===== config.mk =====
export PLATFORM = ihp-sg13g2
export DESIGN_NAME = icache_line_fill
export DESIGN_NICKNAME = d
export VERILOG_FILES = /design/src/rtl/icache_line_fill.sv
export SDC_FILE = /design/constraint.sdc
export NUM_CORES = 1
export LEC_CHECK = 0
export BUFFER_PORTS_ARGS = -buffer_cell sg13g2_buf_2
export CAP_MARGIN = 20
export CORE_ASPECT_RATIO = 0.7
export CORE_MARGIN = 20
export CORE_UTILIZATION = 56
export CTS_BUF_LIST = sg13g2_buf_4 sg13g2_buf_8
export DETAILED_ROUTE_END_ITERATION = 8
export PLACE_DENSITY = 0.92
export SLEW_MARGIN = 20
export SYNTH_ARGS = -nofsm -noshare
export SYNTH_HDL_FRONTEND = slang
export SYNTH_SLANG_ARGS = --single-unit

===== constraint.sdc =====
create_clock -name clk -period 2.2 [get_ports clk]
set_input_delay 0.44 -clock clk [delete_from_list [all_inputs] [get_ports clk]]
set_output_delay 0.44 -clock clk [all_outputs]
set_load 0.1 [all_outputs]

===== src/rtl/icache_line_fill.sv =====
// icache_line_fill
// Refill engine between the instruction cache miss port and the narrow
// instruction-memory bus. A line-fill request is accepted from IDLE, one bus
// read is issued per 32-bit word with up to MAX_OUTSTANDING reads in flight,
// the in-order responses are assembled into the full line, and the line is
// handed back with a one-cycle line_valid pulse.
//
// Optional feature macro: ICACHE_FILL_WRAP_EN
//   defined   : critical-word-first. The fill starts at the word addressed by
//               fill_addr and wraps within the line; first_word_valid pulses
//               the cycle after the first response has been captured.
//   undefined : the fill always starts at word 0, fill_addr low bits are
//               ignored and there is no first_word_valid port.
//
// Ports:
//   clk              clock
//   rst              synchronous active-high reset
//   fill_req         level request (cache mem_read)
//   fill_addr        line address (cache mem_addr)
//   line_data        assembled line, word k at bits [k*32 +: 32]
//   line_valid       one-cycle pulse, line_data valid
//   bus_req_valid    read request valid (registered)
//   bus_req_ready    memory accepts request
//   bus_req_addr     word-aligned read address (registered)
//   bus_rsp_valid    read data valid, responses in request order
//   bus_rsp_data     read data
//   first_word_valid (ICACHE_FILL_WRAP_EN only) critical word captured
//   busy             high in every state except IDLE
//
// BUS_WIDTH is the instruction width (32); LINE_SIZE_BYTES must be a power
// of two >= 8 and MAX_OUTSTANDING must lie in 1..BEATS.
module icache_line_fill #(
    parameter int LINE_SIZE_BYTES = 64,
    parameter int BUS_WIDTH       = 32,
    parameter int ADDR_WIDTH      = 32,
    parameter int MAX_OUTSTANDING = 4
) (
    input  logic                         clk,
    input  logic                         rst,
    input  logic                         fill_req,
    input  logic [ADDR_WIDTH-1:0]        fill_addr,
    output logic [LINE_SIZE_BYTES*8-1:0] line_data,
    output logic                         line_valid,
    output logic                         bus_req_valid,
    input  logic                         bus_req_ready,
    output logic [ADDR_WIDTH-1:0]        bus_req_addr,
    input  logic                         bus_rsp_valid,
    input  logic [BUS_WIDTH-1:0]         bus_rsp_data,
`ifdef ICACHE_FILL_WRAP_EN
    output logic                         first_word_valid,
`endif
    output logic                         busy
);

    localparam int BEATS       = LINE_SIZE_BYTES * 8 / BUS_WIDTH;
    localparam int OFFSET_BITS = $clog2(LINE_SIZE_BYTES);
    localparam int WORD_SHIFT  = $clog2(BUS_WIDTH / 8);
    localparam int IDX_BITS    = $clog2(BEATS);
    localparam int CW          = IDX_BITS + 1;

    typedef enum logic [1:0] {
        IDLE  = 2'd0,
        FILL  = 2'd1,
        DONE  = 2'd2,
        REARM = 2'd3
    } state_t;

    state_t                state_r;
    logic [ADDR_WIDTH-1:0] base_r;
    logic [IDX_BITS-1:0]   start_r;
    logic [CW-1:0]         iss_cnt_r;
    logic [CW-1:0]         rsp_cnt_r;

    logic [ADDR_WIDTH-1:0] acc_base_s;
    logic [IDX_BITS-1:0]   acc_start_s;
    logic                  issue_fire_s;
    logic [CW-1:0]         iss_next_s;
    logic [CW-1:0]         rsp_next_s;
    logic [CW-1:0]         out_next_s;
    logic                  issue_ok_s;
    logic [ADDR_WIDTH-1:0] next_addr_s;
    logic                  last_rsp_s;

    // Beat n of a fill lands on word (start + n) mod BEATS; the counter's
    // extra top bit is dropped so the index wraps inside the line.
    function automatic logic [IDX_BITS-1:0] word_index(input logic [IDX_BITS-1:0] start,
                                                       input logic [CW-1:0]       n);
        return start + n[IDX_BITS-1:0];
    endfunction

    function automatic logic [ADDR_WIDTH-1:0] word_addr(input logic [ADDR_WIDTH-1:0] base,
                                                        input logic [IDX_BITS-1:0]   idx);
        return base + (ADDR_WIDTH'(idx) << WORD_SHIFT);
    endfunction

    // Next-cycle counter view used to register the issue decision.
    always_comb begin
        acc_base_s   = fill_addr & ~ADDR_WIDTH'(LINE_SIZE_BYTES - 1);
`ifdef ICACHE_FILL_WRAP_EN
        acc_start_s  = fill_addr[OFFSET_BITS-1:WORD_SHIFT];
`else
        acc_start_s  = {IDX_BITS{1'b0}};
`endif
        issue_fire_s = bus_req_valid & bus_req_ready;
        iss_next_s   = iss_cnt_r + {{(CW-1){1'b0}}, issue_fire_s};
        rsp_next_s   = rsp_cnt_r + {{(CW-1){1'b0}}, bus_rsp_valid};
        out_next_s   = iss_next_s - rsp_next_s;
        // Because the request is registered, the limit is checked against the
        // counts as they will be after this edge; a stalled request therefore
        // keeps its valid and its address until it is accepted.
        issue_ok_s   = (iss_next_s < CW'(BEATS)) && (out_next_s < CW'(MAX_OUTSTANDING));
        next_addr_s  = word_addr(base_r, word_index(start_r, iss_next_s));
        last_rsp_s   = bus_rsp_valid && (rsp_cnt_r == CW'(BEATS - 1));
    end

    // Fill FSM with all outputs registered.
    always_ff @(posedge clk) begin
        if (rst) begin
            state_r          <= IDLE;
            base_r           <= {ADDR_WIDTH{1'b0}};
            start_r          <= {IDX_BITS{1'b0}};
            iss_cnt_r        <= {CW{1'b0}};
            rsp_cnt_r        <= {CW{1'b0}};
            line_data        <= {(LINE_SIZE_BYTES*8){1'b0}};
            line_valid       <= 1'b0;
            bus_req_valid    <= 1'b0;
            bus_req_addr     <= {ADDR_WIDTH{1'b0}};
            busy             <= 1'b0;
`ifdef ICACHE_FILL_WRAP_EN
            first_word_valid <= 1'b0;
`endif
        end else begin
            line_valid       <= 1'b0;
`ifdef ICACHE_FILL_WRAP_EN
            first_word_valid <= 1'b0;
`endif
            case (state_r)
                IDLE: begin
                    // Bus responses seen here belong to an abandoned fill.
                    if (fill_req) begin
                        base_r        <= acc_base_s;
                        start_r       <= acc_start_s;
                        iss_cnt_r     <= {CW{1'b0}};
                        rsp_cnt_r     <= {CW{1'b0}};
                        bus_req_valid <= 1'b1;
                        bus_req_addr  <= word_addr(acc_base_s, acc_start_s);
                        busy          <= 1'b1;
                        state_r       <= FILL;
                    end
                end
                FILL: begin
                    iss_cnt_r <= iss_next_s;
                    if (bus_rsp_valid) begin
                        line_data[int'(word_index(start_r, rsp_cnt_r)) * BUS_WIDTH +: BUS_WIDTH]
                            <= bus_rsp_data;
                        rsp_cnt_r <= rsp_next_s;
                    end
`ifdef ICACHE_FILL_WRAP_EN
                    first_word_valid <= bus_rsp_valid && (rsp_cnt_r == {CW{1'b0}});
`endif
                    if (last_rsp_s) begin
                        bus_req_valid <= 1'b0;
                        line_valid    <= 1'b1;
                        state_r       <= DONE;
                    end else begin
                        bus_req_valid <= issue_ok_s;
                        if (issue_ok_s) begin
                            bus_req_addr <= next_addr_s;
                        end
                    end
                end
                DONE: begin
                    state_r <= REARM;
                end
                REARM: begin
                    // The request level from the finished fill must drop
                    // before another fill may be accepted.
                    if (!fill_req) begin
                        busy    <= 1'b0;
                        state_r <= IDLE;
                    end
                end
                default: begin
                    bus_req_valid <= 1'b0;
                    busy          <= 1'b0;
                    state_r       <= IDLE;
                end
            endcase
        end
    end

endmodule


==> metrics.csv, run 1 <==
stage,metric,value,unit
sta,Final period util,92.6,%
routing,DR vias,24600,
clock_tree,total CTS buffers,90,
routing,Post-DRT Antenna Nets,0,
placement,Port Buffer Count,607,
floorplan,IO Pins,616,
power_and_ir_drop,P_leak,1810,nW
floorplan,initial core utilization,57.5,%
sta,worst rel slew slack,80.9,%
placement,DP Wirelength,108000,um
placement,DP Cell Count,4110,
yosys,Post-Syn Area,47800,um2
grt,initial antenna violation count,0,
sta,Finish-stage setup viols,0,
clock_tree,Max clock buf depth,3,
flow_run,Max Cap Viol,0,
routing,vias per cell,5.85,
worst_setup_path,Worst EP arrival,2260,ps
floorplan,core region area,83100,um2
clock_tree,CTS tree,done,
clock_tree,hold_buf cts,0,
yosys,Synth Warn #,1,
worst_setup_path,CP Capture Type,flip-flop,
cells_and_area,fraction of layout cells with a size suffix above 1,18.3,%
worst_setup_path,cells on worst reg2reg path,11,
cells_and_area,ant diodes,0,
power_and_ir_drop,peak supply drop,9.96,mV
clock_tree,Clock Root Buffer,buf_8,
sta,count of pins over their slew limit,0,
yosys,Post-Syn Instances,2875,
placement,GPL Wtd Cong,0.564,
floorplan,die height,284,um
routing,final WL,134000,um
cells_and_area,post-route insts no fill,4208,
sta,RSZ-0062 raised after global routing,false,
sta,Post-Route Skew,11.6,ps
power_and_ir_drop,PD cells,358,nW/um2
routing,wire length on Metal2,69100,um
grt,grt ovf,0,
sta,Max Freq,491,MHz
sta,worst-margin pin slew,480,ps
routing,Detailed Routing Iterations Pass 1,5,
grt,vias in the first global route,24000,
grt,largest net degree at the start of global routing,17,
worst_setup_path,CP startpoint,bus_req_valid,
yosys,number of synthesized register bits,583,
sta,sum of negative setup slack,0,ps
clock_tree,CTS sink cnt,583,
routing,Iteration-0 DRC Markers,2184,
grt,first-pass GRT wire length,194000,um
cells_and_area,post-synthesis to final-layout area growth,25.0,%
yosys,library cells used by synthesis,34,
hold_path,Hold WC Path Type,primary input to flip-flop,
routing,Metal3 Wirelength,55500,um
yosys,Mapped Avg Cell Area,16.6,um2
floorplan,die width,389,um
sta,max-fanout violation count,1,
floorplan,Die Area,111000,um2
yosys,Synth Flop Type,dfrbpq_1,
worst_setup_path,critical path required time,2430,ps
run_status,failing checks,max-fanout violations,
grt,Tot GR Track Use,15.2,%
run_status,outcome,"complete, but fails checks",
cells_and_area,filler instances,3676,
clock_tree,clock-pin slew on the worst setup and hold paths,40,ps
cells_and_area,utilization after layout,71.9,%
cells_and_area,nets@finish,4271,
sta,Final min period,2040,ps
routing,DRC,0,
worst_setup_path,FF-to-FF setup slack,160,ps
worst_setup_path,r2r startpoint,bus_req_valid,
hold_path,hold-critical path depth,3,
clock_tree,Clock Latency Late Sink,350,ps
power_and_ir_drop,total power,21.4,mW
sta,hold slack,263,ps
routing,Metal4 Routed Length,9700,um
worst_setup_path,crit path max fanout,8,
yosys,sequential-to-total area share from yosys stat,59.7,%
sta,Final Hold Fails,0,
routing,WL/cell,31.9,um
floorplan,inserted tap cell count,0,
worst_setup_path,CP Launch Type,flip-flop,
worst_setup_path,Crit Path Category,flip-flop to flip-flop,
hold_path,Hold Path Origin,fill_addr[23],
clock_tree,H-tree depth,4,
floorplan,# rows,63,
==> final cells by class <==
cell class                      count  area [um2]  area share, %
Clock buffer                       97        2290           3.83
Clock inverter                      1        5.44        0.00910
Inverter                            7        39.9         0.0668
Multi-Input combinational cell   1966       16200           27.1
Sequential cell                   583       28600           47.8
Tie cell                          585        4250           7.10
Timing Repair Buffer              969        8440           14.1
==> sequential cells by signal, indices dropped and copies added, names as in the netlist <==
register       cells
base_r            26
bus_req_addr      30
bus_req_valid      1
busy               1
iss_cnt_r          5
line_data        512
line_valid         1
rsp_cnt_r          5
state_r            2
==> cell usage after synthesis, drive strengths merged, types with 2 or more instances <==
| master | number | area share [%] |
|---|---|---|
| nand2 | 1100 | 17 |
| a21oi | 584 | 11 |
| dfrbpq | 583 | 60 |
| buf | 317 | 6.3 |
| nor2 | 52 | 0.80 |
| nand3 | 50 | 0.95 |
| and2 | 38 | 0.72 |
| nor2b | 36 | 0.68 |
| mux2 | 34 | 1.3 |
| o21ai | 16 | 0.30 |
| nor3 | 14 | 0.28 |
| xnor2 | 9 | 0.27 |
| inv | 7 | 0.083 |
| nand2b | 7 | 0.13 |
| a21o | 5 | 0.13 |
| a221oi | 4 | 0.12 |
| nand3b | 3 | 0.080 |
| nand4 | 3 | 0.068 |
| or2 | 3 | 0.057 |
| a22oi | 2 | 0.045 |
| and3 | 2 | 0.053 |
==> layout by cell type, fill, tap and decap left out, drive strengths merged <==
master,count
nor2,52
and2,38
nand2b,7
tielo,2
o21ai,16
or2,3
nand3b,3
and4,1
a21o,5
nand2,1100
tiehi,583
nor2b,36
dfrbpq,583
nor4,1
nor3,14
xnor2,9
a21oi,584
nand3,50
or3,1
buf,1066
and3,2
a221oi,4
a22oi,2
inv,8
or4,1
mux2,34
nand4,3
==> metrics by stage <==
step / setup WS [ps] / area [um2]
finish: 164 / 59800
global route: 3.63 / 59800
CTS: 146 / 59800
detailed placement: -49.9 / 57500
global placement: 2.57 / 57500
floorplan: 99.4 / 52000
==> routing by layer <==
layer   vias up  track usage [%]  share of wire [%]
Metal2    11700             38.7                 51
Metal5        -                0              0.069
Metal4       10             1.37                7.2
Metal3     1141             22.4                 41
Metal1    11800                -                  -
==> what timing repair did <==
action,in CTS,in global routing
setup buffers,0,0
setup endpoints to repair,0,12
gates resized for setup,0,1
==> power by group <==
part	total, mW	internal, mW	switching (mW)
Sequential	14.5	14.4	0.0349
Clock	5.92	3.24	2.68
Combinational	0.999	0.235	0.764
==> kinds of logic after synthesis <==
kind of cell	Yosys count	share of synthesized area, %
simple gates	1312	20.6
compound gates	611	11.7
flops	583	59.7
other cells	2	0.0304
buf+inv	324	6.35
mux	34	1.29
xor+xnor	9	0.273
==> path summary, 6_finish.rpt <==
| check | to |
|---|---|
| setup / recovery | bus_req_addr[7] |
| hold reg to reg | line_data[27] |
| setup reg to reg | bus_req_addr[7] |
| hold / removal | base_r[23] |
==> worst max-delay path: stages, from the launching register on <==
cell and delay (ps):
dfrbpq_1 270, and4_1 270, buf_1 170, o21ai_1 90, a21oi_1 110, a21oi_1 80, a221oi_1 180, mux2_1 210
o21ai_1 70, buf_8 130, buf_4 130, mux2_1 180
(Power assumes the default switching activity.)
==> inputs of run 2 (changes only) <==
--- a/config.mk
+++ b/config.mk
@@ -9,10 +9,11 @@
 export CAP_MARGIN = 20
 export CORE_ASPECT_RATIO = 0.7
 export CORE_MARGIN = 20
-export CORE_UTILIZATION = 56
+export CORE_UTILIZATION = 50
 export CTS_BUF_LIST = sg13g2_buf_4 sg13g2_buf_8
+export CTS_CLUSTER_DIAMETER = 40
 export DETAILED_ROUTE_END_ITERATION = 8
-export PLACE_DENSITY = 0.92
+export PLACE_DENSITY = 0.87
 export SLEW_MARGIN = 20
 export SYNTH_ARGS = -nofsm -noshare
 export SYNTH_HDL_FRONTEND = slang
==> constraint.sdc (replaced) <==
create_clock -name clk -period 1.7 [get_ports clk]
set_input_delay 0.34 -clock clk [delete_from_list [all_inputs] [get_ports clk]]
set_output_delay 0.34 -clock clk [all_outputs]
set_load 0.1 [all_outputs]
==> run 2 against run 1 <==
  * The flow finishes with violations (max-fanout violations, negative setup slack)
  * Non-clock buffer count up 90
  * Die area up 11%
  * Register-to-register slack worse by 260 ps
  * Sequential share of layout area down 1.9 points
  * Fmax up 13%
  * First-iteration DRC count down 13%
  * Clock skew about the same
  * Flip-flop and latch count unchanged
  * Critical endpoint is now bus_req_addr[18]
  * Largest cell class unchanged
  * Largest power group unchanged
  * Highest routed layer unchanged
==> metrics.csv, run 2 (synthesis results as in run 1) <==
stage,metric,value,unit
sta,worst-margin pin slew,388,ps
floorplan,IO Pins,616,
floorplan,inserted tap cell count,0,
worst_setup_path,crit path max fanout,8,
power_and_ir_drop,PD cells,477,nW/um2
worst_setup_path,CP startpoint,bus_req_valid,
sta,Final period util,106,%
placement,GPL Wtd Cong,0.554,
grt,Tot GR Track Use,13.9,%
clock_tree,CTS tree,done,
cells_and_area,most frequent cells in the layout,"nand2_1 (1097), buf_2 (680), tiehi (583), a21oi_1 (582), dfrbpq_1 (582)",
sta,max-fanout violation count,1,
sta,sum of negative setup slack,-2360,ps
placement,Port Buffer Count,607,
worst_setup_path,FF-to-FF setup slack,-100,ps
cells_and_area,ant diodes,0,
floorplan,# rows,67,
hold_path,Hold WC Path Type,primary input to flip-flop,
clock_tree,H-tree depth,4,
worst_setup_path,cells on worst reg2reg path,11,
routing,WL/cell,31.1,um
clock_tree,clock-pin slew on the worst setup and hold paths,30,ps
grt,vias in the first global route,23900,
sta,Final Hold Fails,0,
grt,Metal3 Use GR,21.3,%
placement,Placement Cell Area,58700,um2
power_and_ir_drop,P_leak,2330,nW
clock_tree,Clock Root Buffer,buf_8,
floorplan,core region area,93500,um2
grt,initial antenna violation count,0,
cells_and_area,fraction of layout cells with a size suffix above 1,21.2,%
worst_setup_path,critical path required time,1940,ps
cells_and_area,area of the multi-input gates,16300,um2
cells_and_area,nets@finish,4382,
sta,hold slack,150,ps
grt,largest net degree at the start of global routing,17,
sta,worst rel slew slack,84.5,%
power_and_ir_drop,total power,29.7,mW
hold_path,Hold Path End,base_r[27],
cells_and_area,filler instances,4470,
run_status,failing checks,"max-fanout violations, negative setup slack",
worst_setup_path,R2R Path End,bus_req_addr[18],
cells_and_area,max FFs per register,512,
sta,count of pins over their slew limit,0,
worst_setup_path,CP Launch Type,flip-flop,
clock_tree,CTS sink cnt,583,
clock_tree,total CTS buffers,111,
sta,Final min period,1800,ps
floorplan,die height,299,um
worst_setup_path,Crit Path Category,flip-flop to flip-flop,
worst_setup_path,slowest cell on the critical path,and4_2,
grt,first-pass GRT wire length,194000,um
worst_setup_path,CP bufs+invs,3,
run_status,outcome,"complete, but fails checks",
cells_and_area,post-synthesis to final-layout area growth,30.1,%
routing,vias per cell,5.69,
cells_and_area,"most common cell after layout, fill and taps aside",nand2_1,
floorplan,die width,410,um
cells_and_area,"Most flops, register",line_data,
placement,DP Wirelength,108000,um
power_and_ir_drop,peak supply drop,16.0,mV
clock_tree,Clock Latency Late Sink,370,ps
grt,global route hottest layer,Metal2,
hold_path,Hold Path Origin,fill_addr[27],
worst_setup_path,worst path cell trace,and4_2 -> buf_1 -> and2_2 -> a21oi_2 -> a21o_1 -> a221oi_1 -> mux2_1 -> o21ai_1 -> buf_8 -> buf_8 -> mux2_1,
cells_and_area,Post-Layout Inst Area,62200,um2
routing,DR vias,24900,
routing,Iteration-0 DRC Markers,1911,
routing,Post-DRT Antenna Nets,0,
worst_setup_path,max incr delay on CP,220,ps
grt,grt ovf,0,
sta,setup ws final,-97.7,ps
grt,GRT Metal4 Usage,0.951,%
floorplan,Die Area,122000,um2
sta,RSZ-0062 raised after global routing,true,
routing,Detailed Routing Iterations Pass 1,5,
flow_run,Max Cap Viol,0,
sta,Finish-stage setup viols,30,
worst_setup_path,"delay-heaviest family, CP",compound AO/OA/AOI/OAI gates,
sta,Post-Route Skew,11.1,ps
worst_setup_path,r2r startpoint,bus_req_valid,
sta,Max Freq,556,MHz
grt,GRT Metal2 Usage,34.7,%
cells_and_area,Sequential Area,28600,um2
routing,DRC,0,
worst_setup_path,Worst EP arrival,2040,ps
worst_setup_path,CP Capture Type,flip-flop,
hold_path,hold-critical path depth,3,
floorplan,initial core utilization,51.1,%
cells_and_area,Largest regs,"line_data (512), bus_req_addr (30), base_r (26)",
clock_tree,Max clock buf depth,3,
routing,final WL,136000,um
==> run 2: cell types whose count changed in the layout (fill, tap and decap cells not counted), sizes merged <==
cell  change
buf     +115
inv      +53
==> run 2: worst min-delay path: cells and delay by family <==
kind	cells	cell delay, ps
and+or+nand+nor	1	30
AOI/OAI and AO/OA	1	50
buffers and inverters	1	60
==> run 2: metrics by stage <==
step / cells / setup WS (ps) / utilization (%)
after global placement: 4184 / -312 / 62.8
after CTS: 4367 / -57.2 / 66.4
final: 4376 / -97.7 / 66.5
after detailed placement: 4187 / -328 / 62.8
after floorplan: 3458 / -210 / -
after global routing: 4376 / -170 / 66.5
==> run 2: how the worst max path moves through the flow <==
stage	to	slack (ps)	cells past startpoint
5_1_grt	bus_req_addr[21]	-170	11
3_5_place_dp	bus_req_addr[18]	-330	12
4_1_cts	bus_req_addr[18]	-60	11
6_report	bus_req_addr[18]	-100	11
3_3_place_gp	bus_req_addr[11]	-310	12
2_1_floorplan	bus_req_addr[10]	-210	13
==> run 2: power by group <==
group          switching, mW  internal (mW)
sequential            0.0383           18.7
clock                   4.07           5.45
combinational           1.02          0.368
==> run 2: final cells by class <==
type	count	area share [%]
multi-input combinational	1966	26.2
tie	585	6.82
clock inverter	54	0.677
sequential	583	45.9
inverter	7	0.0642
clock buffer	122	4.63
timing repair buffer	1059	15.7
==> run 2: routing by layer <==
layer   routed length [um]  part of all wire (%)  vias to the layer above
Metal1                   -                     -                    12100
Metal2               69600                    51                    11700
Metal3               57300                    42                     1056
Metal4                9310                   6.8                        8
Metal5                  82                 0.060                        -
==> run 2: timing repair <==
| item | CTS | global route |
|---|---|---|
| setup buffers | 4 | 9 |
| resized for setup | 6 | 31 |
| endpoints found under the setup margin | 38 | 379 |
| pin swaps | 2 | 8 |
| hold buffers | 0 | 0 |
==> inputs of run 3 (changes only) <==
==> constraint.sdc (replaced) <==
create_clock -name clk -period 1.7 [get_ports clk]
set_input_delay 0.34 -clock clk [delete_from_list [all_inputs] [get_ports clk]]
set_output_delay 0.34 -clock clk [all_outputs]
set_load 0.005 [all_outputs]
==> run 3 against run 2 <==
  * The flow still finishes with violations (max-fanout violations, negative setup slack)
  * Setup slack lost 48 ps
  * Die area unchanged
  * Fmax decreased by 2.6%
==> metrics.csv, run 3 (synthesis results as in run 1) <==
stage,metric,value,unit
floorplan,IO Pins,616,
cells_and_area,nets@finish,4391,
worst_setup_path,crit path max fanout,6,
routing,Metal4 Routed Length,9480,um
cells_and_area,Largest regs,"line_data (512), bus_req_addr (30), base_r (26)",
cells_and_area,Post-Layout Inst Area,62800,um2
routing,Post-DRT Antenna Nets,0,
clock_tree,clock-pin slew on the worst setup and hold paths,30,ps
sta,Final Hold Fails,0,
sta,sum of negative setup slack,-4030,ps
power_and_ir_drop,P_leak,2310,nW
grt,vias in the first global route,24400,
routing,WL/cell,31.7,um
clock_tree,hold_buf cts,0,
cells_and_area,"Most flops, register",line_data,
cells_and_area,Sequential Area,28600,um2
grt,grt ovf,0,
placement,"worst slack, placed",-340,ps
cells_and_area,most frequent cells in the layout,"nand2_1 (1098), buf_2 (681), a21oi_1 (584), tiehi (583), dfrbpq_1 (580)",
floorplan,die width,410,um
floorplan,die height,299,um
sta,worst rel slew slack,84.5,%
placement,DP Wirelength,110000,um
floorplan,inserted tap cell count,0,
run_status,failing checks,"max-fanout violations, negative setup slack",
sta,Final period util,109,%
placement,Port Buffer Count,607,
clock_tree,total CTS buffers,114,
routing,Detailed Routing Iterations Pass 1,5,
cells_and_area,post-synthesis to final-layout area growth,31.4,%
worst_setup_path,CP Launch Type,flip-flop,
routing,Metal3 Wirelength,58000,um
cells_and_area,post-route insts no fill,4400,
cells_and_area,"most common cell after layout, fill and taps aside",nand2_1,
clock_tree,Clock Latency Late Sink,380,ps
worst_setup_path,CP Capture Type,flip-flop,
grt,Tot GR Track Use,14.2,%
flow_run,Max Cap Viol,0,
grt,initial antenna violation count,0,
run_status,outcome,"complete, but fails checks",
routing,Iteration-0 DRC Markers,2309,
routing,wire length on Metal2,71800,um
sta,Final min period,1850,ps
worst_setup_path,critical path required time,1950,ps
cells_and_area,filler instances,4448,
sta,Finish-stage setup viols,31,
sta,Max Freq,542,MHz
worst_setup_path,Worst EP arrival,2090,ps
clock_tree,CTS tree,done,
clock_tree,Max clock buf depth,3,
cells_and_area,max FFs per register,512,
placement,Placement Cell Area,58800,um2
placement,GPL Wtd Cong,0.542,
hold_path,Hold WC Path Type,primary input to flip-flop,
sta,max-fanout violation count,1,
floorplan,Die Area,122000,um2
sta,RSZ-0062 raised after global routing,true,
routing,vias per cell,5.68,
sta,count of pins over their slew limit,0,
cells_and_area,fraction of layout cells with a size suffix above 1,21.8,%
clock_tree,CTS sink cnt,583,
sta,setup ws final,-146,ps
power_and_ir_drop,PD cells,483,nW/um2
power_and_ir_drop,peak supply drop,17.9,mV
clock_tree,H-tree depth,4,
worst_setup_path,Crit Path Category,flip-flop to flip-flop,
routing,final WL,139000,um
floorplan,core region area,93500,um2
sta,worst-margin pin slew,388,ps
sta,hold slack,143,ps
power_and_ir_drop,total power,30.4,mW
cells_and_area,ant diodes,0,
routing,DRC,0,
grt,largest net degree at the start of global routing,17,
placement,DP Cell Count,4193,
clock_tree,Clock Root Buffer,buf_8,
grt,first-pass GRT wire length,199000,um
floorplan,initial core utilization,51.1,%
routing,DR vias,25000,
sta,Post-Route Skew,16.9,ps
cells_and_area,utilization after layout,67.2,%
cells_and_area,area of the multi-input gates,16200,um2
floorplan,# rows,67,
run 3: cell count changes in the layout (fill, tap and decap cells not counted), moves of 3 or more:
cell / before / now
buf_4: 27 / 48
inv_8: 4 / 1
and2_1: 26 / 36
and2_2: 12 / 2
nor2_1: 49 / 46
buf_1: 312 / 297
nor2_2: 3 / 6
buf_8: 161 / 180
run 3: routing by layer:
metal	vias up	global-route usage (%)	part of all wire, %
Metal1	12100	-	-
Metal2	11700	36.1	51
Metal3	1175	21.5	42
Metal4	13	0.869	6.8
Metal5	-	0	0.084
run 3: critical path, stage by stage (launching register included):
cell and delay, ps:
dfrbpq_1 190, and4_2 240, xnor2_1 140, a221oi_1 110, a21o_1 120, a221oi_1 210, mux2_1 210, o21ai_1 80
buf_4 180, buf_1 90, mux2_1 150
run 3: area by class of cell:
| cell class | instances | share of cell area (%) |
|---|---|---|
| inverters | 7 | 0.0664 |
| clock buffers | 143 | 5.37 |
| clock inverters | 51 | 0.595 |
| tie cells | 585 | 6.76 |
| multi-input cells | 1966 | 25.9 |
| repair buffers | 1065 | 15.9 |
| flip-flops and latches | 583 | 45.5 |
run 3: path summary, 6_finish.rpt:
kind                                     start              end  slack, ps  cells past startpoint
worst max-delay path              iss_cnt_r[1]  bus_req_addr[5]       -150                     10
worst min-delay path             fill_addr[12]       base_r[12]        140                      3
worst max register to register    iss_cnt_r[1]  bus_req_addr[5]       -150                     10
worst min register to register  line_data[140]   line_data[140]        290                      2
run 3: power breakdown:
part / switching (mW) / internal [mW]
Sequential: 0.0404 / 18.7
Clock: 4.16 / 6.31
Combinational: 0.769 / 0.386
run 3: timing repair:
action,CTS,global route
setup buffers,7,6
gates resized for setup,12,16
setup endpoints to repair,63,345
pin swaps,8,4
